==> config.mk <==
export PLATFORM = ihp-sg13g2
export DESIGN_NAME = uart_loop_fifo
export DESIGN_NICKNAME = d
export VERILOG_FILES = /design/src/rtl/uart_loop_fifo.sv
export SDC_FILE = /design/constraint.sdc
export NUM_CORES = 1
export LEC_CHECK = 0
export ABC_AREA = 1
export BUFFER_PORTS_ARGS = -buffer_cell sg13g2_buf_2
export CORE_MARGIN = 24
export CORE_UTILIZATION = 55
export CTS_CLUSTER_DIAMETER = 50
export DETAILED_ROUTE_END_ITERATION = 6
export HOLD_SLACK_MARGIN = 0.06
export PLACE_DENSITY = 0.74
export SYNTH_ARGS = -nofsm -noshare
export SYNTH_HDL_FRONTEND = slang
export SYNTH_SLANG_ARGS = --single-unit
==> constraint.sdc <==
create_clock -name clk -period 2.19 [get_ports clk]
set_input_delay 0.219 -clock clk [delete_from_list [all_inputs] [get_ports clk]]
set_output_delay 0.219 -clock clk [all_outputs]
set_load 0.005 [all_outputs]
==> src/rtl/uart_loop_fifo.sv <==
// uart_loop_fifo: UART echo path, RX deserialiser -> FIFO -> TX serialiser.
// Configurable data/parity/stop framing, TX flow control and error pulses.
module uart_loop_fifo #(
    parameter int BAUD_SET_COUNTER = 10416,
    parameter int DATA_BITS        = 8,
    parameter int PARITY           = 0,
    parameter int STOP_BITS        = 1,
    parameter int FIFO_DEPTH       = 16
) (
    input  logic                          clk,
    input  logic                          rst,
    input  logic                          rxd,
    input  logic                          tx_pause,
    output logic                          txd,
    output logic                          rx_busy,
    output logic                          tx_busy,
    output logic [$clog2(FIFO_DEPTH):0]   fifo_cnt,
    output logic                          par_err,
    output logic                          frm_err,
    output logic                          ovf_err
);
    localparam int CW = $clog2(BAUD_SET_COUNTER);
    localparam int BW = $clog2(DATA_BITS);
    localparam int AW = $clog2(FIFO_DEPTH);
    localparam int NW = AW + 1;
    localparam logic [CW-1:0] TERM = CW'(BAUD_SET_COUNTER - 1);
    localparam logic [CW-1:0] HALF = CW'(BAUD_SET_COUNTER / 2 - 1);
    localparam logic [BW-1:0] LAST = BW'(DATA_BITS - 1);
    localparam logic [NW-1:0] FULL = NW'(FIFO_DEPTH);
    localparam logic STOP_LAST = (STOP_BITS == 2);

    typedef enum logic [2:0] {
        R_IDLE, R_START, R_DATA, R_PAR, R_STOP
    } rx_state_t;

    typedef enum logic [2:0] {
        T_IDLE, T_LOAD, T_START, T_DATA, T_PAR, T_STOP
    } tx_state_t;

    // Parity bit that accompanies a data word (odd or even).
    function automatic logic par_of(input logic [DATA_BITS-1:0] d);
        return (PARITY == 1) ? ~(^d) : ^d;
    endfunction

    logic rxd_meta, rxd_sync, rxd_prev, rx_fall;

    rx_state_t rx_st, rx_st_n;
    logic [CW-1:0] rx_cnt, rx_cnt_n;
    logic [BW-1:0] rx_bit, rx_bit_n;
    logic [DATA_BITS-1:0] rx_sh, rx_sh_n;
    logic rx_par, rx_par_n;
    logic rx_valid, par_err_n, frm_err_n;

    logic [DATA_BITS-1:0] mem [FIFO_DEPTH];
    logic [AW-1:0] wr_ptr, rd_ptr;
    logic full, push, pop;

    tx_state_t tx_st, tx_st_n;
    logic [CW-1:0] tx_cnt, tx_cnt_n;
    logic [BW-1:0] tx_bit, tx_bit_n;
    logic [DATA_BITS-1:0] tx_sh, tx_sh_n;
    logic tx_par, tx_par_n;
    logic tx_stop, tx_stop_n;
    logic txd_n;

    // Two-stage synchroniser plus one history stage for edge detection.
    always_ff @(posedge clk or posedge rst) begin
        if (rst) begin
            {rxd_meta, rxd_sync, rxd_prev} <= 3'b111;
        end else begin
            {rxd_meta, rxd_sync, rxd_prev} <= {rxd, rxd_meta, rxd_sync};
        end
    end

    assign rx_fall = rxd_prev & ~rxd_sync;
    assign rx_busy = (rx_st != R_IDLE);
    assign tx_busy = (tx_st != T_IDLE);

    // RX state and datapath registers.
    always_ff @(posedge clk or posedge rst) begin
        if (rst) begin
            rx_st   <= R_IDLE;
            rx_cnt  <= '0;
            rx_bit  <= '0;
            rx_sh   <= '0;
            rx_par  <= 1'b0;
            par_err <= 1'b0;
            frm_err <= 1'b0;
        end else begin
            rx_st   <= rx_st_n;
            rx_cnt  <= rx_cnt_n;
            rx_bit  <= rx_bit_n;
            rx_sh   <= rx_sh_n;
            rx_par  <= rx_par_n;
            par_err <= par_err_n;
            frm_err <= frm_err_n;
        end
    end

    // RX next state: centre-sampled bits, word checked at the stop bit.
    always_comb begin
        rx_st_n   = rx_st;
        rx_cnt_n  = rx_cnt + CW'(1);
        rx_bit_n  = rx_bit;
        rx_sh_n   = rx_sh;
        rx_par_n  = rx_par;
        rx_valid  = 1'b0;
        par_err_n = 1'b0;
        frm_err_n = 1'b0;
        unique case (rx_st)
            R_IDLE: begin
                rx_cnt_n = '0;
                if (rx_fall) begin
                    rx_st_n  = R_START;
                    rx_bit_n = '0;
                end
            end
            R_START: begin
                if (rx_cnt == HALF) begin
                    rx_cnt_n = '0;
                    rx_st_n  = rxd_sync ? R_IDLE : R_DATA;
                end
            end
            R_DATA: begin
                if (rx_cnt == TERM) begin
                    rx_cnt_n = '0;
                    rx_sh_n  = {rxd_sync, rx_sh[DATA_BITS-1:1]};
                    rx_bit_n = rx_bit + BW'(1);
                    if (rx_bit == LAST) begin
                        rx_st_n = (PARITY != 0) ? R_PAR : R_STOP;
                    end
                end
            end
            R_PAR: begin
                if (rx_cnt == TERM) begin
                    rx_cnt_n = '0;
                    rx_par_n = rxd_sync;
                    rx_st_n  = R_STOP;
                end
            end
            R_STOP: begin
                if (rx_cnt == TERM) begin
                    rx_cnt_n = '0;
                    rx_st_n  = R_IDLE;
                    if (!rxd_sync) begin
                        frm_err_n = 1'b1;
                    end else if (PARITY != 0 && rx_par != par_of(rx_sh)) begin
                        par_err_n = 1'b1;
                    end else begin
                        rx_valid = 1'b1;
                    end
                end
            end
            default: rx_st_n = R_IDLE;
        endcase
    end

    assign full = (fifo_cnt == FULL);
    assign push = rx_valid && (!full || pop);

    // FIFO storage; a pop in the same cycle frees the slot being written.
    always_ff @(posedge clk) begin
        if (push) begin
            mem[wr_ptr] <= rx_sh;
        end
    end

    // FIFO pointers, occupancy and overflow pulse.
    always_ff @(posedge clk or posedge rst) begin
        if (rst) begin
            wr_ptr   <= '0;
            rd_ptr   <= '0;
            fifo_cnt <= '0;
            ovf_err  <= 1'b0;
        end else begin
            if (push) begin
                wr_ptr <= wr_ptr + AW'(1);
            end
            if (pop) begin
                rd_ptr <= rd_ptr + AW'(1);
            end
            fifo_cnt <= fifo_cnt + NW'(push) - NW'(pop);
            ovf_err  <= rx_valid && full && !pop;
        end
    end

    // TX state and datapath registers; txd idles high.
    always_ff @(posedge clk or posedge rst) begin
        if (rst) begin
            tx_st   <= T_IDLE;
            tx_cnt  <= '0;
            tx_bit  <= '0;
            tx_sh   <= '0;
            tx_par  <= 1'b0;
            tx_stop <= 1'b0;
            txd     <= 1'b1;
        end else begin
            tx_st   <= tx_st_n;
            tx_cnt  <= tx_cnt_n;
            tx_bit  <= tx_bit_n;
            tx_sh   <= tx_sh_n;
            tx_par  <= tx_par_n;
            tx_stop <= tx_stop_n;
            txd     <= txd_n;
        end
    end

    // TX next state: pop in IDLE, each bit held one full baud period.
    always_comb begin
        tx_st_n   = tx_st;
        tx_cnt_n  = tx_cnt + CW'(1);
        tx_bit_n  = tx_bit;
        tx_sh_n   = tx_sh;
        tx_par_n  = tx_par;
        tx_stop_n = tx_stop;
        txd_n     = txd;
        pop       = 1'b0;
        unique case (tx_st)
            T_IDLE: begin
                tx_cnt_n = '0;
                txd_n    = 1'b1;
                if (fifo_cnt != '0 && !tx_pause) begin
                    pop     = 1'b1;
                    tx_sh_n = mem[rd_ptr];
                    tx_st_n = T_LOAD;
                end
            end
            T_LOAD: begin
                tx_cnt_n  = '0;
                tx_bit_n  = '0;
                tx_stop_n = 1'b0;
                tx_par_n  = par_of(tx_sh);
                txd_n     = 1'b0;
                tx_st_n   = T_START;
            end
            T_START: begin
                if (tx_cnt == TERM) begin
                    tx_cnt_n = '0;
                    txd_n    = tx_sh[0];
                    tx_st_n  = T_DATA;
                end
            end
            T_DATA: begin
                if (tx_cnt == TERM) begin
                    tx_cnt_n = '0;
                    if (tx_bit == LAST) begin
                        if (PARITY != 0) begin
                            txd_n   = tx_par;
                            tx_st_n = T_PAR;
                        end else begin
                            txd_n   = 1'b1;
                            tx_st_n = T_STOP;
                        end
                    end else begin
                        tx_bit_n = tx_bit + BW'(1);
                        tx_sh_n  = tx_sh >> 1;
                        txd_n    = tx_sh[1];
                    end
                end
            end
            T_PAR: begin
                if (tx_cnt == TERM) begin
                    tx_cnt_n = '0;
                    txd_n    = 1'b1;
                    tx_st_n  = T_STOP;
                end
            end
            T_STOP: begin
                if (tx_cnt == TERM) begin
                    tx_cnt_n = '0;
                    if (tx_stop == STOP_LAST) begin
                        tx_st_n = T_IDLE;
                    end else begin
                        tx_stop_n = 1'b1;
                    end
                end
            end
            default: tx_st_n = T_IDLE;
        endcase
    end

endmodule

# Word level (Yosys, flattened, before mapping)

Memories as Yosys holds them, arrays and structs flattened.
Cells that the tools add are included.

Register bits after elaboration: 76
RAM bits: 128
Memories: 1

Memories:

| name | depth | width | read ports | clocked after memory_dff | wr ports | RTL line | source |
|---|---|---|---|---|---|---|---|
| mem  | 16    | 8     | 1          | 0                        | 1        | 54       | `logic [DATA_BITS-1:0] mem [FIFO_DEPTH];` |

Add/sub/neg operators: 8
Equality and inequality tests: 29
Multiplexer cells: 49
Bitwise operators: 2
Reductions and logical operators: 29

Operators by type and width:

| kind                                                               | number |
|---|---|
| 3-bit 2-to-1 mux                                                   | 17 |
| 14-bit 2-to-1 mux                                                  | 3 |
| 14-bit one-hot mux with 3 select lines                             | 1 |
| 14-bit by 1-bit adder with 14-bit output (second input constant)   | 2 |
| 14-bit == test (second input constant)                             | 2 |
| 2-bit != test (second input constant)                              | 14 |
| 14-bit one-hot mux with 2 select lines                             | 1 |
| 8-bit 2-to-1 mux                                                   | 3 |
| 3-bit one-hot mux with 6 select lines                              | 1 |
| 1-bit 2-to-1 mux                                                   | 16 |
| 8-bit one-hot mux with 2 select lines                              | 1 |
| 3-bit == test (second input constant)                              | 5 |
| 3-bit one-hot mux with 5 select lines                              | 1 |
| 14-bit by 13-bit == test with 1-bit output (second input constant) | 1 |
| 3-bit by 2-bit == test with 1-bit output (second input constant)   | 4 |
| 3-bit one-hot mux with 2 select lines                              | 2 |
| 5-bit nonzero test                                                 | 2 |
| 4-bit by 1-bit adder with 4-bit output (second input constant)     | 2 |
| 4-bit AND reduction                                                | 2 |
| 2-bit nonzero test                                                 | 4 |
| 7-bit AND reduction                                                | 1 |
| 3-bit by 1-bit adder with 3-bit output (second input constant)     | 2 |
| 3-bit by 1-bit == test with 1-bit output (second input constant)   | 2 |
| 3-bit zero test                                                    | 2 |
| 18 further kinds                                                   | 26 |

# Logic depth before layout (Yosys ltp)

Gate-level depths: netlist of run 1.

Word-level depth: 8
Depth in mapped cells: 14

# Worst setup path after synthesis of run 1

OpenSTA, ideal clock, no wires.

Kind: reg-to-reg
From: register tx_st[2]
To: memory mem[0][1]
Library setup time: 128 ps
Data arrival time: 1305 ps
Slack: 757 ps
Stages on the path, launching flop included: 13
Path buffers: 2
Period minus slack after synthesis: 1433 ps
Cells stage by stage: dfrbpq_1 -> inv_4 -> nand2_2 -> nor2_2 -> nand3_1 -> buf_4 -> nand2b_1 -> nor2b_2 -> inv_4 -> nor3_2 -> nand2_2 -> buf_8 -> o21ai_1

Cells in the longest elaborated chain, start to end: 6

Ends and longest elaborated chain:

| element                                | RTL line | source |
|---|---|---|
| start, declared                        | 58       | `tx_state_t tx_st, tx_st_n;` |
| start signal, assigned                 | 198      | `tx_st <= tx_st_n;` |
| 3-bit zero test                        | 218      | `unique case (tx_st)` |
| 1-bit 2-to-1 mux                       | 218      |  |
| 1-bit logical OR                       | 159      | `assign push = rx_valid && (!full \|\| pop);` |
| 1-bit logical AND                      | 159      |  |
| 1-bit 2-to-1 mux                       | 163      | `if (push) begin` |
| 1-bit 2-to-1 mux (implied by the code) | 164      | `mem[wr_ptr] <= rx_sh;` |
| end, declared                          | 54       |  |

Every way passes these cells.

# Final worst setup path of run 1

From: register tx_st[1]
To: memory mem[8][6]

Same word-level chain as after synthesis.

==> results of run 1 <==
-- metrics by stage --
step           util [%]  cells  power, mW
2_1_floorplan         -   1209       5.43
3_3_place_gp       60.3   1258       5.50
3_5_place_dp       60.3   1258       5.51
4_1_cts            66.4   1321       9.35
5_1_grt            66.4   1321       9.55
6_report           66.4   1321       9.33
-- layout make-up --
class / count / area (um^2)
Clock buffer: 45 / 1780
Clock inverter: 17 / 116
Fill cell: 1517 / 10400
Inverter: 84 / 484
Multi-Input combinational cell: 737 / 6580
Sequential cell: 204 / 9990
Tie cell: 129 / 936
Timing Repair Buffer: 105 / 795
-- how the worst max path moves through the flow --
| stage | from | to | slack, ns | cells after the start |
|---|---|---|---|---|
| floorplan | rst | fifo_cnt[0] | 0.44 | 1 |
| global placement | tx_st[2] | mem[8][6] | 0.46 | 11 |
| detailed placement | tx_st[2] | mem[1][1] | 0.40 | 11 |
| CTS | tx_st[1] | mem[1][1] | 0.37 | 11 |
| global route | fifo_cnt[1] | mem[1][1] | 0.13 | 10 |
| finish | tx_st[1] | mem[8][6] | 0.37 | 11 |
-- worst max-delay path, cell delays in order, from the launching register on --
cell and delay, ns:
dfrbpq_1 0.22, inv_4 0.05, nand2_2 0.08, nor2_2 0.09, nand3_1 0.21, nand2b_1 0.12, nor2b_2 0.24, inv_4 0.07
nor3_2 0.19, nand2_2 0.13, buf_1 0.17, o21ai_1 0.12
-- layout by cell type (no fill, tap or decap), types with 13 or more instances in the layout --
cell | netlist | final
buf_16 | 0 | 33
a21oi_1 | 37 | 37
tiehi | 1 | 128
nor2_1 | 61 | 61
o21ai_1 | 167 | 167
nand2_1 | 180 | 180
a22oi_1 | 16 | 16
inv_2 | 3 | 13
buf_2 | 2 | 13
nand3_1 | 80 | 80
dfrbpq_1 | 204 | 204
inv_1 | 77 | 83
nand2_2 | 36 | 36
nor3_1 | 34 | 34
buf_1 | 35 | 91
nand2b_1 | 58 | 58
-- sequential cells by signal, indices dropped and copies added, names as in the netlist, 3 cells and up --
| register | cells |
|---|---|
| fifo_cnt | 5 |
| mem | 128 |
| rd_ptr | 4 |
| rx_bit | 3 |
| rx_cnt | 14 |
| rx_sh | 8 |
| rx_st | 3 |
| tx_bit | 3 |
| tx_cnt | 14 |
| tx_sh | 8 |
| tx_st | 3 |
| wr_ptr | 4 |
-- routing by layer --
layer	vias to the layer above	track usage [%]	part of all wire, %
Metal3	179	13.0	45
Metal1	4072	-	-
Metal5	-	0	0.16
Metal2	3471	19.0	51
Metal4	7	0.306	3.9
-- power breakdown --
group | total (mW) | switching (mW) | internal (mW)
Combinational | 0.335 | 0.225 | 0.110
Sequential | 5.15 | 0.0363 | 5.11
Clock | 3.85 | 1.23 | 2.62
Total | 9.33 | 1.49 | 7.84
-- kinds of logic (layout without fill, tap and decap cells) --
logic type      after synthesis  count (layout)
simple gates                492             492
buf+inv                     139             251
compound gates              232             232
xor+xnor                     12              12
flops                       204             204
mux                           1               1
other cells                   2             129
-- repair_timing --
item	in CTS	in global routing
endpoints found under the hold margin	1	0
hold buffers	1	0
setup endpoints to repair	0	0
==> qor.yml, run 1 <==
worst_setup_path:
  reg2reg_setup_slack_ns: 0.37
  cp.arrival_ns: 1.98
  critical_path_class: "flip-flop to flip-flop"
  startpoint_type: "flip-flop"
  end_kind: "flip-flop"
  cp.required_ns: 2.35
  critPathMaxFanout: 8
  r2r_cells: 11
  r2r_start: "tx_st[1]"
  r2r_end: "mem[8][6]"
timing:
  period_share_pct: 83.2
  drv_slew: 0
  max_freq_mhz: 549
  finalHoldWorstSlack_ns: 0.190
  clock_skew_ns: 0.00887
  drv_fanout: 0
  hold_viol_final: 0
  setup_viol: 0
  max_slew.worst_pin.slew_ns: 0.396
  min_period_ns: 1.82
  tns_ns: 0
  rsz0062_at_grt: "no"
  setup_ws_ns: 0.367
  maxSlewHeadroom_pct: 84.2
global_routing:
  grt_pass1_vias: 7700
  grtUsageTotal_pct: 7.92
  antenna_found_initial: 0
  grt_pass1_wl_um: 48400
  grt_remaining_overflow: 0
  grt_max_degree: 9
synth:
  synthXorXnorAreaFrac_pct: 0.985
  yosysMostFrequentCell: "dfrbpq_1"
  avgSynthCellArea_um2: 16.3
  synth.distinct_cells: 32
  yosysTopAreaCell: "dfrbpq_1"
  synth_comb_area_leader: "simple AND/OR/NAND/NOR gates"
  syn-cell-area_um2: 17700
  synth_warnings: 1
  synth_area_leaders: "dfrbpq_1 57%, o21ai_1 8.6%, nand2_1 7.4%"
  synth_top_area_share_pct: 56.5
  synth-seq-cells: 204
  ys_dominant_reg_cell: "dfrbpq_1"
  synthCells: 1082
  muxShareOfSynthArea_pct: 0.103
  yosys.area_share.simple_pct: 23.8
  ys_seq_area_share_pct: 56.5
  yosys-top-cells-count: "204 x dfrbpq_1, 180 x nand2_1, 167 x o21ai_1"
  synth_compound_area_share_pct: 12.4
route:
  wl_metal2_um: 15600
  routed-wl-metal3_um: 13600
  drt-vias-per-instance: 5.85
  route.detailed.drc: 0
  metal4_length_um: 1200
  drt_iter0_drc: 376
  dr.pass1.iters: 5
  ant_nets: 0
  vias: 7729
  wire_per_inst_um: 23.1
  routed_wl_um: 30500
placement:
  place.gp.congestion: 0.483
  portBuffers: 13
  dpl.hpwl_um: 22400
  place_ws_ns: 0.398
  place_area_um2: 18800
job:
  maxCapViolCount: 0
die:
  core_area_um2: 31100
  io_pins: 15
  rows: 46
  die_x_um: 227
  initial_core_util_pct: 56.8
  nWellTaps: 0
  dieArea_um2: 51700
  die_y_um: 227
pwr:
  vdd_ir_drop_max_uv: 6000
  leakagePower_nw: 770
  powerDensity_nw_per_um2: 451
layout:
  design_area_um2: 20700
  final_layout_size_suffix_gt1_share_pct: 10.1
  layout.nets: 1305
  antenna_cells: 0
  area_growth_syn_to_layout_pct: 17.0
cts:
  numClockSinks: 204
  cts_tree: "built"
  clk_pin_slew_worst_paths_ns: 0.02
  cts_made_buffers: 40
  clock_latency_ns: 0.29
  cts_max_level: 3
  ctsResizeCount: 0
  postCtsSetupRepairBufs: 0
  ctsLongestPathBuffers: 3
  clk_root_buffer_cell: "buf_8"
worst_hold_path:
  hold_path_depth: 0
  min_to: "rxd_sync"
  holdCritStartpoint: "rxd_meta"
  hold_path_class: "flip-flop to flip-flop"
status:
  status: "finished, final reports clean"
No activity file was read; power rests on OpenSTA's default activity.
==> run 2, diff against run 1 <==
Settings changed: PLACE_DENSITY 0.74 to 0.77.
Clock period 2.19 ns to 1.54 ns, I/O delays scaled along.
==> run 2 against run 1 <==
The run now ends with negative setup slack unresolved. Fmax increased by 14%. Routed wire length increased by 4.7%. Worst hold slack got worse by 0.049 ns. Die area unchanged. Register-to-register slack got worse by 0.42 ns. Highest routed layer is now Metal4. Clock skew increased by 0.0026 ns. Non-clock buffer count increased by 81. Via count increased by 4.4%. Critical path type unchanged.
==> qor.yml, run 2 (same netlist as run 1, synthesis figures left out) <==
cts:
  cts_tree: "built"
  clock_latency_ns: 0.29  # about the same
  ctsLongestPathBuffers: 3  # unchanged
  cts_made_buffers: 39  # -2.5%
  numClockSinks: 204  # unchanged
  cts_max_level: 3  # unchanged
  clk_root_buffer_cell: "buf_8"
  clk_pin_slew_worst_paths_ns: 0.02  # about the same
timing:
  drv_slew: 0  # unchanged
  period_share_pct: 104  # +20 points
  setup_viol: 89  # +89
  tns_ns: -1.68  # -1.68 ns
  setup_ws_ns: -0.0566  # -0.424 ns
  rsz0062_at_grt: "yes"
  clock_skew_ns: 0.0114  # +0.00255 ns
  maxSlewHeadroom_pct: 82.5  # -1.7 points
  drv_fanout: 0  # unchanged
  hold_viol_final: 0  # unchanged
  min_period_ns: 1.60  # -0.226 ns
  max_freq_mhz: 626  # +14%
  max_slew.worst_pin.slew_ns: 0.440  # +0.0433 ns
worst_setup_path:
  reg2reg_setup_slack_ns: -0.06  # -0.42 ns
  r2r_start: "rx_cnt[11]"
  r2r_end: "mem[15][5]"
  critical_path_class: "flip-flop to flip-flop"
  crit_family: "simple AND/OR/NAND/NOR gates"
  end_kind: "flip-flop"
  startpoint_type: "flip-flop"
  cpPeakStageDelay_ns: 0.19  # -0.05 ns
  cp.required_ns: 1.70  # -0.65 ns
  critPathMaxFanout: 4  # -4
  cp.buffers_inverters: 4  # +1
  slowest_stage: "dfrbpq_1"
  r2r_cells: 15  # +4
  cp.arrival_ns: 1.76  # -0.22 ns
  path_cells: "nand2_2, inv_2, nand3_1, nor2b_2, nand3_1, nor2b_2, inv_2, nor2b_2, buf_2, nand2_2, nor2_2, nand2_2, buf_8, nand2_1, o21ai_1"
placement:
  dpl.hpwl_um: 23300  # +4.0%
  place_ws_ns: -0.0538  # -0.452 ns
  place.gp.congestion: 0.488  # +1.1%
  portBuffers: 13  # unchanged
route:
  dr.pass1.iters: 4  # -1
  metal4_length_um: 1200  # unchanged
  drt_iter0_drc: 467  # +24%
  wire_per_inst_um: 22.9  # -0.81%
  vias: 8072  # +4.4%
  routed_wl_um: 31900  # +4.7%
  drt-vias-per-instance: 5.79  # -1.1%
  route.detailed.drc: 0  # unchanged
  wl_metal2_um: 16700  # +7.3%
  routed-wl-metal3_um: 14000  # +2.6%
  ant_nets: 0  # unchanged
layout:
  reg_top3: "mem (128), rx_cnt (14), tx_cnt (14)"
  largest_reg_flops: 128  # unchanged
  area_growth_syn_to_layout_pct: 23.4
  top_register: "mem"
  fillers: 1412  # -6.9%
  layout_commonest_cell: "dfrbpq_1"
  layout.nets: 1385  # +6.1%
  final_cell_mix: "202 x dfrbpq_1, 167 x o21ai_1, 153 x nand2_1"
  ff_latch_area_um2: 10000  # about the same
  final_layout_size_suffix_gt1_share_pct: 15.8  # +5.8 points
  multi_input_area_um2: 6710  # +2.0%
  antenna_cells: 0  # unchanged
pwr:
  pwr-share-comb_pct: 4.0  # +0.4 points
  vdd_ir_drop_max_uv: 10500  # +76%
  switchingPower_mw: 2.07  # +39%
  clkPwrFrac_pct: 40.7  # -0.5 points
  powerDensity_nw_per_um2: 607  # +34%
  p_seq_share_pct: 55.3  # about the same
  internal_power_mw: 11.2  # +42%
  leakagePower_nw: 728  # -5.4%
  switching_share_pct: 15.7  # -0.27 points
  p_total_mw: 13.2  # +42%
die:
  die_x_um: 227  # unchanged
  nWellTaps: 0  # unchanged
  dieArea_um2: 51700  # unchanged
  core_area_um2: 31100  # unchanged
  rows: 46  # unchanged
  io_pins: 15  # unchanged
  initial_core_util_pct: 56.8  # unchanged
  die_y_um: 227  # unchanged
global_routing:
  grtUsageTotal_pct: 8.08  # +0.16 points
  grt_max_degree: 9  # unchanged
  grt_pass1_vias: 7899  # +2.6%
  antenna_found_initial: 0  # unchanged
  grt_remaining_overflow: 0  # unchanged
  grt_pass1_wl_um: 49700  # +2.7%
status:
  status: "finished with violations"
  violations: "negative setup slack"
job:
  maxCapViolCount: 0  # unchanged
worst_hold_path:
  hold_path_class: "primary input to async pin"
==> run 2: changes by cell type in the layout (fill, tap and decap cells not counted), sizes merged <==
cell,change
buf,+82
inv,-8
==> run 2: stage by stage <==
stage,util [%],hold slack (ns),std cells,cell area (um^2)
after global placement,62.2,0.191,1315,19400
final,70.1,0.142,1395,21800
after floorplan,-,0.184,1209,18600
after global routing,70.1,0.119,1395,21800
after detailed placement,62.2,0.185,1315,19400
after CTS,68.4,0.112,1378,21300
==> run 2: final cells by class <==
class                           count  area share [%]
Timing Repair Buffer              186            8.43
Clock buffer                       46            8.17
Tie cell                          129            4.29
Multi-Input combinational cell    737            30.8
Sequential cell                   204            45.8
Inverter                           84            2.25
Clock inverter                      9           0.258
==> run 2: worst max-delay path by stage <==
stage / start / to / cells after the start
finish: rx_cnt[11] / mem[15][5] / 15
detailed placement: rx_cnt[8] / mem[0][2] / 12
global placement: rx_cnt[8] / mem[2][7] / 12
floorplan: tx_st[2] / mem[0][1] / 12
CTS: rx_cnt[8] / mem[9][3] / 13
global route: rx_cnt[11] / mem[7][5] / 14
==> run 2: power by group through the flow <==
stage / registers, mW / logic, mW / clock network [mW]
2_1_floorplan: 7.36 / 0.360 / 0
3_3_place_gp: 7.36 / 0.500 / 0
3_5_place_dp: 7.36 / 0.506 / 0
4_1_cts: 7.31 / 0.514 / 5.42
5_1_grt: 7.32 / 0.603 / 5.63
6_report: 7.31 / 0.531 / 5.39
==> run 2: what timing repair did <==
| action | CTS | global route |
|---|---|---|
| resized for setup | 1 | 80 |
| pin swaps | 1 | 12 |
| endpoints found under the hold margin | 1 | 0 |
| hold buffers | 1 | 0 |
| setup buffers | 7 | 17 |
| setup endpoints to repair | 52 | 148 |
==> run 2: worst register-to-register path, stage by stage, from the launching register on <==
cell and delay (ns):
dfrbpq_1 0.19, nand2_2 0.05, inv_2 0.03, nand3_1 0.11
nor2b_2 0.08, nand3_1 0.14, nor2b_2 0.10, inv_2 0.05
nor2b_2 0.11, buf_2 0.12, nand2_2 0.05, nor2_2 0.09
nand2_2 0.12, buf_8 0.11, nand2_1 0.05, o21ai_1 0.06
==> run 2: routing by layer <==
| layer | global-route usage, % | share of wire (%) | vias to the layer above |
|---|---|---|---|
| Metal1 | - | - | 4245 |
| Metal2 | 19.7 | 52 | 3638 |
| Metal3 | 13.1 | 44 | 189 |
| Metal4 | 0.280 | 3.7 | 0 |
| Metal5 | 0 | 0 | - |
